`config.mk`:
```
export PLATFORM = ihp-sg13g2
export DESIGN_NAME = bit_chunk_tracker
export DESIGN_NICKNAME = d
export VERILOG_FILES = /design/src/rtl/bit_chunk_tracker.sv
export SDC_FILE = /design/constraint.sdc
export NUM_CORES = 1
export LEC_CHECK = 0
export BUFFER_PORTS_ARGS = -buffer_cell sg13g2_buf_2
export CAP_MARGIN = 30
export CORE_MARGIN = 35
export CORE_UTILIZATION = 50
export DETAILED_ROUTE_END_ITERATION = 10
export PLACE_DENSITY = 0.81
export SLEW_MARGIN = 20
export SYNTH_ARGS = -nofsm -noshare
export SYNTH_HDL_FRONTEND = slang
export SYNTH_SLANG_ARGS = --single-unit
export TNS_END_PERCENT = 100
```
`constraint.sdc`:
```
create_clock -name clk -period 6.3 [get_ports clk]
set_clock_uncertainty 0.05 [all_clocks]
set_input_delay 0.315 -clock clk [delete_from_list [all_inputs] [get_ports clk]]
set_output_delay 0.315 -clock clk [all_outputs]
set_load 0.05 [all_outputs]
```
`src/rtl/bit_chunk_tracker.sv`:
```
// Accumulates per-cycle bit advances into word-sized chunks and queues closed-chunk records.
// Latency: a record pushed at edge N is presented (out_valid=1) right after edge N, first-word-fall-through.
// Backpressure: records wait in a DEPTH-entry FIFO; a record arriving while full with no pop is dropped and sets overflow.

module bct_fifo #(
   parameter int W     = 8,
   parameter int DEPTH = 4,
   parameter int LVL_W = $clog2(DEPTH + 1)
) (
   input  logic             clk,
   input  logic             rst,
   input  logic             push,
   input  logic [W-1:0]     push_dat,
   input  logic             pop,
   output logic [W-1:0]     head_dat,
   output logic [LVL_W-1:0] level,
   output logic             dropped
);
   localparam int IDX_W = $clog2(DEPTH);

   logic [W-1:0]     mem [DEPTH];
   logic [IDX_W-1:0] wr_ptr;
   logic [IDX_W-1:0] rd_ptr;
   logic             do_push;
   logic             do_pop;

   // A full FIFO still accepts a push when the head leaves in the same cycle.
   always_comb begin
      do_pop   = pop & (level != '0);
      do_push  = push & ((level != LVL_W'(DEPTH)) | do_pop);
      dropped  = push & ~do_push;
      head_dat = mem[rd_ptr];
   end

   // Storage is not reset; the level counter alone decides what is valid.
   always_ff @(posedge clk) begin
      if (do_push) begin
         mem[wr_ptr] <= push_dat;
      end
   end

   // Pointer and occupancy bookkeeping; pointers wrap at DEPTH, which need not be a power of two.
   always_ff @(posedge clk) begin
      if (!rst) begin
         wr_ptr <= '0;
         rd_ptr <= '0;
         level  <= '0;
      end else begin
         if (do_push) begin
            wr_ptr <= (wr_ptr == IDX_W'(DEPTH - 1)) ? '0 : wr_ptr + 1'b1;
         end
         if (do_pop) begin
            rd_ptr <= (rd_ptr == IDX_W'(DEPTH - 1)) ? '0 : rd_ptr + 1'b1;
         end
         case ({do_push, do_pop})
            2'b10:   level <= level + 1'b1;
            2'b01:   level <= level - 1'b1;
            default: level <= level;
         endcase
      end
   end
endmodule

module bit_chunk_tracker #(
   parameter int WORD_W = 64,
   parameter int ADV_W  = 5,
   parameter int ALIGN  = 8,
   parameter int DEPTH  = 4,
   parameter int ACC_W  = $clog2(WORD_W) + 1
) (
   input  logic                       clk,
   input  logic                       rst,
   input  logic                       clk_en,
   input  logic [ADV_W-1:0]           advance,
   input  logic                       align,
   input  logic                       seg_start,
   input  logic                       start_loc,
   input  logic                       mark_in,
   input  logic                       flush,
   input  logic                       out_ready,
   output logic                       out_valid,
   output logic [ACC_W-1:0]           out_cnt,
   output logic                       out_first,
   output logic                       out_mark,
   output logic                       out_last,
   output logic [$clog2(DEPTH+1)-1:0] fill_level,
   output logic                       overflow
);
   localparam int PH_W  = (ALIGN > 1) ? $clog2(ALIGN) : 1;
   localparam int LVL_W = $clog2(DEPTH + 1);

   typedef struct packed {
      logic [ACC_W-1:0] cnt;
      logic             first;
      logic             mark;
      logic             last;
   } rec_t;

   logic [ACC_W-1:0] acc;
   logic [PH_W-1:0]  phase;
   logic             first_reg;
   logic             mark_reg;

   logic [ACC_W-1:0] adv_ext;
   logic [ACC_W-1:0] pad;
   logic [ACC_W-1:0] inc;
   logic [ACC_W-1:0] acc_nxt;
   logic [PH_W-1:0]  phase_nxt;
   logic             rec_gen;
   rec_t             rec;
   rec_t             head;
   logic             push;
   logic             pop;
   logic             dropped;

   // Chunk-close decision: segment start beats flush beats word fill; a filled
   // chunk is only closed the cycle after the registered count reaches WORD_W.
   always_comb begin
      adv_ext   = ACC_W'(advance);
      pad       = ACC_W'(ALIGN) - ACC_W'(phase);
      inc       = align ? pad : adv_ext;
      phase_nxt = PH_W'((ACC_W'(phase) + adv_ext) & ACC_W'(ALIGN - 1));
      rec.cnt   = acc;
      rec.first = first_reg;
      rec.mark  = mark_reg;
      rec.last  = 1'b0;
      rec_gen   = 1'b0;
      acc_nxt   = acc + inc;
      if (seg_start) begin
         // The boundary bit itself opens the new chunk when start_loc is set.
         rec.cnt = start_loc ? (acc + adv_ext - ACC_W'(1)) : acc;
         acc_nxt = start_loc ? ACC_W'(1) : adv_ext;
         rec_gen = 1'b1;
      end else if (flush) begin
         rec.cnt  = acc + inc;
         rec.last = 1'b1;
         acc_nxt  = '0;
         rec_gen  = (rec.cnt != '0);
      end else if (acc >= ACC_W'(WORD_W)) begin
         acc_nxt = inc;
         rec_gen = 1'b1;
      end
      push = clk_en & rec_gen;
      pop  = out_valid & out_ready;
   end

   // Input-side state only moves on enabled cycles; flags raised in a close cycle carry into the next chunk.
   always_ff @(posedge clk) begin
      if (!rst) begin
         acc       <= '0;
         phase     <= '0;
         first_reg <= 1'b0;
         mark_reg  <= 1'b0;
      end else if (clk_en) begin
         acc       <= acc_nxt;
         phase     <= align ? '0 : phase_nxt;
         first_reg <= seg_start | (first_reg & ~rec_gen);
         mark_reg  <= mark_in | (mark_reg & ~rec_gen);
      end
   end

   // Sticky drop indicator, cleared only by reset.
   always_ff @(posedge clk) begin
      if (!rst) begin
         overflow <= 1'b0;
      end else if (dropped) begin
         overflow <= 1'b1;
      end
   end

   bct_fifo #(
      .W     ($bits(rec_t)),
      .DEPTH (DEPTH),
      .LVL_W (LVL_W)
   ) u_fifo (
      .clk      (clk),
      .rst      (rst),
      .push     (push),
      .push_dat (rec),
      .pop      (pop),
      .head_dat (head),
      .level    (fill_level),
      .dropped  (dropped)
   );

   // Record fields read as zero whenever nothing is queued.
   always_comb begin
      out_valid = (fill_level != '0);
      out_cnt   = out_valid ? head.cnt   : '0;
      out_first = out_valid & head.first;
      out_mark  = out_valid & head.mark;
      out_last  = out_valid & head.last;
   end
endmodule
```
==> results of run 1 <==
## critical path, stage by stage (launching register included)
cell and delay, ns:
dfrbpq_1 0.25, buf_1 0.19, or2_1 0.12, a22oi_1 0.05
o21ai_1 0.37, o21ai_1 0.21, nand2_1 0.08, a221oi_1 0.11
o21ai_1 0.24, nand2_2 0.15, nor4_2 0.25, buf_1 0.29
mux2_1 0.22
## per-layer routing
| layer | wire length (um) | part of all wire (%) |
|---|---|---|
| Metal2 | 7470 | 54 |
| Metal4 | 500 | 3.6 |
| Metal5 | 0 | 0 |
| Metal3 | 5820 | 42 |
## where the power goes
part	internal, W	switching [W]
logic	0.0000880	0.0000885
clock network	0.000192	0.000112
registers	0.000621	0.0000274
## cell families after synthesis
kind of cell | share of synthesized area, %
compound gates | 11.1
buf+inv | 7.52
flops | 40.9
xor+xnor | 6.05
simple gates | 18.0
mux | 16.4
other cells | 0.0976
## metrics by stage
step | utilization, % | cell area [sq um] | std cells | total power (W)
after global routing | 58.2 | 8290 | 527 | 0.00117
after detailed placement | 55.4 | 7880 | 508 | 0.000827
after global placement | 55.4 | 7880 | 508 | 0.000819
final | 58.2 | 8290 | 527 | 0.00113
after CTS | 58.2 | 8290 | 527 | 0.00113
after floorplan | - | 7880 | 489 | 0.000790
## layout make-up
class / count / area, sq um / area share, %
clock buffers: 17 / 392 / 4.73
multi-input cells: 309 / 3830 / 46.2
repair buffers: 55 / 450 / 5.43
flip-flops and latches: 62 / 3040 / 36.7
clock inverters: 2 / 10.9 / 0.131
tie cells: 62 / 450 / 5.43
inverters: 20 / 114 / 1.38
## cell usage in the layout, fill, tap and decap left out, types with 10 or more instances in the layout
master    synthesis  final
tiehi             1     62
xnor2_1          22     22
buf_2            13     28
buf_8             3     16
o21ai_1          20     20
nand3_1          14     14
mux2_1           46     46
nand2_1          22     22
a22oi_1          14     14
inv_1            17     19
nor2_1           37     37
dfrbpq_1         62     62
and2_1           15     15
buf_1             9     27
a21oi_1          21     21
mux4_1           10     10
## worst max-delay path by stage
stage                        start                to  slack [ns]
after CTS                 phase[0]  u_fifo.mem[2][6]        3.65
after detailed placement     align  u_fifo.mem[2][6]        3.41
after floorplan              align  u_fifo.mem[2][6]        4.24
after global routing      phase[0]  u_fifo.mem[2][1]        3.43
final                     phase[0]  u_fifo.mem[2][8]        3.59
after global placement       align  u_fifo.mem[2][9]        3.53
==> results_dict.tcl, run 1 <==
set metrics [dict create \
    outcome "complete, but fails checks" \
    violations "max-fanout violations" \
    worst_r2r_endpoint "u_fifo.mem[2][8]" \
    grtUsagemetal2_pct 13.1 \
    syn-cell-area_sq_um 7440 \
    grt_pass1_vias 3283 \
    gr-total-overflow 0 \
    coreArea_sq_um 14200 \
    num_rows 31 \
    grt_max_degree 17 \
    fin_hold_ws_ns 0.117 \
    tapCellCount 0 \
    drive_above_1_share_pct 11.4 \
    drv_cap 0 \
    power.density_nw_per_um2 136 \
    fp.dieH_um 192 \
    cts_buffers 17 \
    top_register "u_fifo.mem" \
    routabilityCongestion 0.494 \
    syn_inst 428 \
    dieArea_sq_um 36800 \
    synth.largest_area_cell "dfrbpq_1" \
    use_metal4_pct 0.262 \
    biggestRegsByFlops "u_fifo.mem x40, acc x7" \
    timing.fmax_mhz 370 \
    start_kind "register" \
    largest_register_ffs 40 \
    critPathMaxFanout 8 \
    initial_core_util_pct 52.3 \
    clockBufferDepth 2 \
    remaining_drc_errors 0 \
    synth_common_cells "62 x dfrbpq_1, 46 x mux2_1, 37 x nor2_1" \
    pre_cts_ws_ns 3.41 \
    min_period_ns 2.71 \
    holdPathEnd "acc[1]" \
    fillerInstances 763 \
    via_count 3290 \
    r2r_cells 12 \
    metal3_usage_pct 7.52 \
    grt_use_total_pct 5.07 \
    power_leakage_nw 412 \
    clk_pin_slew_worst_paths_ns 0.03 \
    area_growth_pct 11.4 \
    grt_pass1_wl_mm 21.6 \
    ir_drop_uv 1640 \
    synth_cell_types 39 \
    portBuffers 28 \
    ys_seq_area_share_pct 40.9 \
    ctsHtreeMaxLevel 4 \
    ys_seq_elements 62 \
    rsz0062_at_grt "no" \
    final-hold-violation-count 0 \
    min_path_cells 3 \
    cp.required_ns 6.46 \
    n_antenna_cell 0 \
    slew_headroom_pct 82.7 \
    cts_tree "done" \
    setup_viol 0 \
    drv_slew 0 \
    routed_via_density 6.24 \
    ant_nets 0 \
    detail_route.first_pass.iterations 4 \
    synth.most_common_cell "dfrbpq_1" \
    min_path_type "in -> reg" \
    die_w_um 192 \
    postSynthAreaPerCell_sq_um 17.4 \
    crit_type "reg -> reg" \
    hpwl_mm 10.5 \
    grt_antenna_before_repair 0 \
    wl_per_cell_um 26.2 \
    synth.area.top_cells "dfrbpq_1 41%, mux2_1 11%, mux4_1 5.1%" \
    nets 541 \
    setup_slack_ns 3.59 \
    top_usage_layer "Metal2" \
    fin_tns_setup_ns 0 \
    clk_latency_ns 0.33 \
    drv_fanout 1 \
    cts-resized-gates 0 \
    clkSinkCount 62 \
    routed_wl_mm 13.8 \
    reg2reg_slack_ns 3.59 \
    tightest_slew_ns 0.433 \
    cp.arrival_ns 2.87 \
    synth-main-ff-cell "dfrbpq_1" \
    clock-root-buffer "buf_4" \
    ys_warn_count 1 \
    worstSetupEndpointType "register" \
    reg2reg_from "phase[0]" \
    ioPinCount 29 \
    first_iter_violations 179 \
    period_share_pct 43.0 \
    cts_hold_buf 0 \
    synth_top_area_share_pct 40.9 \
    hold_path.startpoint "rst" \
    post-cts-setup-buffers 0 \
]
(Power assumes the default switching activity.)
==> run 2, diff against run 1 <==
clock period = 2.5 ns   (was 6.3 ns; I/O delays follow)
==> run 2 against run 1 <==
  * The run still ends with max-fanout violations unresolved
  * Critical path depth fell by 1
  * First-iteration DRC count decreased by 18%
  * Flip-flop and latch count is the same
  * Via count shrank 1.5%
  * Critical endpoint is now u_fifo.mem[3][5]
  * Die area unchanged
  * Hold slack got worse by 0.077 ns
  * Wire length is 3.4% lower
  * Clock power rose to 2.5 times the previous value
  * Worst setup slack worse by 3.4 ns
  * Design area rose by 1.5%
==> results_dict.tcl, run 2 (synthesis results as in run 1) <==
set metrics [dict create \
    grt_pass1_wl_mm 20.8 \
    cp.arrival_ns 2.44 \
    crit_type "reg -> reg" \
    fp.dieH_um 192 \
    final-hold-violation-count 0 \
    min_path_type "in -> reg" \
    remaining_drc_errors 0 \
    grt_max_degree 17 \
    grt_use_total_pct 4.92 \
    ioPinCount 29 \
    drive_above_1_share_pct 12.1 \
    nets 549 \
    n_antenna_cell 0 \
    cp.required_ns 2.66 \
    clkSinkCount 62 \
    dp_cells 512 \
    power_leakage_nw 405 \
    ir_drop_uv 5990 \
    path_cells "o21ai_1 -> nand3b_1 -> a21o_1 -> a22oi_1 -> a21o_2 -> a221oi_1 -> o21ai_1 -> nand2_2 -> or4_1 -> buf_2 -> mux2_1" \
    dieArea_sq_um 36800 \
    area_growth_pct 13.2 \
    hpwl_mm 10.5 \
    num_rows 31 \
    grt_antenna_before_repair 0 \
    wl_per_cell_um 24.9 \
    clk_latency_ns 0.34 \
    setup_viol 0 \
    ctsHtreeMaxLevel 4 \
    cp_num_buf_inv 1 \
    cts_buffers 17 \
    rsz0062_at_grt "no" \
    layout_common_cells "62 x dfrbpq_1, 62 x tiehi, 46 x mux2_1, 37 x nor2_1, 31 x buf_2" \
    worstSetupEndpointType "register" \
    grt_pass1_vias 3260 \
    top_register "u_fifo.mem" \
    routabilityCongestion 0.492 \
    final_cells 535 \
    detail_route.first_pass.iterations 4 \
    tightest_slew_ns 0.420 \
    start_kind "register" \
    clk_pin_slew_worst_paths_ns 0.03 \
    largest_register_ffs 40 \
    power.density_nw_per_um2 338 \
    clock-root-buffer "buf_4" \
    first_iter_violations 147 \
    slew_headroom_pct 83.3 \
    period_share_pct 91.3 \
    routed_wl_mm 13.3 \
    final_util_pct 59.1 \
    min_period_ns 2.28 \
    via_count 3241 \
    coreArea_sq_um 14200 \
    die_w_um 192 \
    portBuffers 28 \
    fin_tns_setup_ns 0 \
    ant_nets 0 \
    timing.fmax_mhz 438 \
    cts_tree "done" \
    violations "max-fanout violations" \
    tapCellCount 0 \
    drv_cap 0 \
    critPathTopFamily "compound AO/OA/AOI/OAI gates" \
    clockBufferDepth 2 \
    routed_via_density 6.06 \
    critPathMaxFanout 8 \
    gr-total-overflow 0 \
    biggestRegsByFlops "u_fifo.mem x40, acc x7" \
    drv_fanout 1 \
    slowest_delay_ns 0.27 \
    path_common_cell "o21ai_1" \
    fillerInstances 768 \
    cp_slowest_cell "or4_1" \
    initial_core_util_pct 52.3 \
    post-cts-setup-buffers 0 \
    fin_hold_ws_ns 0.0404 \
    outcome "complete, but fails checks" \
    drv_slew 0 \
]
run 2: per-stage QoR:
step	power (W)	setup WS [ns]	cell area, sq um
6_report	0.00285	0.219	8410
5_1_grt	0.00295	0.0703	8410
4_1_cts	0.00286	0.203	8400
3_5_place_dp	0.00208	0.185	7930
3_3_place_gp	0.00206	0.258	7930
2_1_floorplan	0.00199	0.480	7880
run 2: final timing paths:
| kind | from | end | slack, ns | depth (start not counted) |
|---|---|---|---|---|
| min | advance[3] | acc[3] | 0.04 | 3 |
| max reg2reg | phase[1] | u_fifo.mem[3][5] | 0.22 | 11 |
| min reg2reg | overflow | overflow | 0.24 | 2 |
| max | phase[1] | u_fifo.mem[3][5] | 0.22 | 11 |
run 2: worst reg2reg max path: stages, from the launching register on:
cell and delay (ns):
dfrbpq_1 0.24, o21ai_1 0.16, nand3b_1 0.22, a21o_1 0.16, a22oi_1 0.16, a21o_2 0.17, a221oi_1 0.11, o21ai_1 0.16
nand2_2 0.11, or4_1 0.27, buf_2 0.18, mux2_1 0.17
run 2: power breakdown:
| group | switching, W | internal, W |
|---|---|---|
| Clock | 0.000285 | 0.000484 |
| Combinational | 0.000218 | 0.000227 |
| Sequential | 0.0000676 | 0.00156 |
| Total | 0.000571 | 0.00227 |
run 2: layer usage:
layer	track usage (%)	wire, um	vias to the layer above
Metal5	0	0	-
Metal4	0	276	0
Metal3	7.62	5630	74
Metal2	12.6	7410	1459
Metal1	-	-	1708
run 2: cell type report:
type | instances | area, sq um | area share, %
Inverter | 20 | 114 | 1.36
Timing Repair Buffer | 63 | 566 | 6.73
Multi-Input combinational cell | 309 | 3840 | 45.7
Sequential cell | 62 | 3040 | 36.1
Tie cell | 62 | 450 | 5.35
Clock inverter | 2 | 10.9 | 0.129
Clock buffer | 17 | 392 | 4.66
run 2: repair_timing:
action / in CTS / in global routing
setup endpoints to repair: 0 / 18
resized for setup: 0 / 1
endpoints found under the hold margin: 6 / 0
hold buffers: 4 / 0
==> run 3, diff against run 2 <==
CORE_ASPECT_RATIO = 1.4   (was not set)
==> run 3 against run 2 <==
  * The run still ends with max-fanout violations unresolved
  * Flip-flop and latch count unchanged
  * Via count up 4.2%
  * Power up 19%
  * Sequential power about the same
  * Final cell count up 0.19%
  * Hold slack better by 0.0011 ns
  * Sequential share of layout area down 1.5 points
  * First-iteration DRC count up 38%
  * Non-clock buffer count up 1
  * Wire length up 7.9%
  * Highest routed layer unchanged
  * Design area up 4.2%
==> results_dict.tcl, run 3 (synthesis results as in run 1) <==
set metrics [dict create \
    outcome "complete, but fails checks" \
    violations "max-fanout violations" \
    tightest_slew_ns 0.386 \
    ioPinCount 29 \
    cp.arrival_ns 2.50 \
    finalPower_w 0.00340 \
    final-hold-violation-count 0 \
    remaining_drc_errors 0 \
    routed_wl_mm 14.4 \
    ir_drop_uv 4140 \
    setup_slack_ns 0.122 \
    grt_use_total_pct 5.18 \
    setup_viol 0 \
    drv_cap 0 \
    start_kind "register" \
    grt_antenna_before_repair 0 \
    num_rows 37 \
    metal3_usage_pct 6.82 \
    die_w_um 173 \
    hpwl_mm 11.0 \
    cts_buffers 17 \
    path_cells "buf_1 -> nand3b_1 -> a21o_1 -> o21ai_1 -> buf_2 -> buf_1 -> a22oi_1 -> a221oi_1 -> nor4_2 -> a21oi_2 -> nand2_2 -> nor4_2 -> buf_2 -> mux2_1" \
    gr-total-overflow 0 \
    wl_per_cell_um 26.8 \
    critPathMaxFanout 8 \
    tapCellCount 0 \
    grtUsagemetal2_pct 14.9 \
    final_util_pct 61.0 \
    nets 550 \
    layout_common_cells "62 x dfrbpq_1, 62 x tiehi, 46 x mux2_1, 37 x nor2_1, 32 x buf_2" \
    n_antenna_cell 0 \
    clkSinkCount 62 \
    fp.dieH_um 214 \
    coreArea_sq_um 14400 \
    drv_slew 0 \
    power_leakage_nw 407 \
    first_iter_violations 203 \
    portBuffers 28 \
    largest_register_ffs 40 \
    top_usage_layer "Metal2" \
    min_period_ns 2.38 \
    dieArea_sq_um 37100 \
    detail_route.first_pass.iterations 4 \
    period_share_pct 95.1 \
    grt_max_degree 17 \
    cp.required_ns 2.62 \
    clockBufferDepth 2 \
    cp_slowest_cell "nor4_2" \
    initial_core_util_pct 51.8 \
    grt_pass1_vias 3189 \
    cts_tree "done" \
    ctsHtreeMaxLevel 4 \
    top_register "u_fifo.mem" \
    clk_latency_ns 0.30 \
    area_growth_pct 17.9 \
    pre_cts_ws_ns 0.0913 \
    worstSetupEndpointType "register" \
    grt_pass1_wl_mm 21.9 \
    via_count 3378 \
    drive_above_1_share_pct 12.5 \
    slew_headroom_pct 84.6 \
    timing.fmax_mhz 421 \
    biggestRegsByFlops "u_fifo.mem x40, acc x7" \
    ant_nets 0 \
    clk_pin_slew_worst_paths_ns 0.03 \
    fin_tns_setup_ns 0 \
    power.density_nw_per_um2 387 \
    use_metal4_pct 0 \
    routabilityCongestion 0.494 \
    crit_type "reg -> reg" \
    routed_via_density 6.30 \
    slowest_delay_ns 0.24 \
    fin_hold_ws_ns 0.0415 \
    min_path_type "in -> reg" \
    clock-root-buffer "buf_8" \
    drv_fanout 1 \
]
run 3: cell types whose count changed in the layout (fill, tap and decap cells not counted), sizes merged:
cell         before  now
buf              76   79
dlygate4sd3       4    2
run 3: report_power, final:
group	internal [W]	switching, W
clock	0.000957	0.000350
combinational	0.000227	0.000221
sequential	0.00157	0.0000745
total	0.00275	0.000646
run 3: path summary, 6_finish.rpt:
check,depth (start not counted),start,slack [ns],to
setup reg to reg,14,phase[1],0.12,u_fifo.mem[2][4]
hold / removal,3,seg_start,0.04,first_reg
hold reg to reg,2,overflow,0.23,overflow
setup / recovery,14,phase[1],0.12,u_fifo.mem[2][4]
run 3: per-stage QoR:
| step | instances | cell area, sq um |
|---|---|---|
| after floorplan | 489 | 7880 |
| after global placement | 511 | 7930 |
| after detailed placement | 511 | 7930 |
| after CTS | 532 | 8720 |
| after global routing | 536 | 8770 |
| final | 536 | 8770 |
run 3: area by class of cell:
type	instances	area (sq um)
flip-flops and latches	62	3040
multi-input cells	309	3840
repair buffers	64	564
fillers	732	5600
clock inverters	2	10.9
inverters	20	114
clock buffers	17	749
tie cells	62	450
run 3: per-layer routing:
metal / wire length, um / up-vias
Metal1: - / 1721
Metal2: 8280 / 1557
Metal3: 5400 / 100
Metal4: 697 / 0
Metal5: 0 / -
run 3: timing repair:
action,in CTS,in global routing
setup buffers,0,4
endpoints found under the setup margin,0,32
hold buffers,2,0
resized for setup,0,1
hold endpoints to repair,3,0
run 3: critical path, delay by kind of cell (launching register included):
kind,cells,cell delay (ns)
AOI/OAI and AO/OA,5,0.63
buffers and inverters,4,0.61
and+or+nand+nor,4,0.57
DFF,1,0.21
muxes,1,0.20
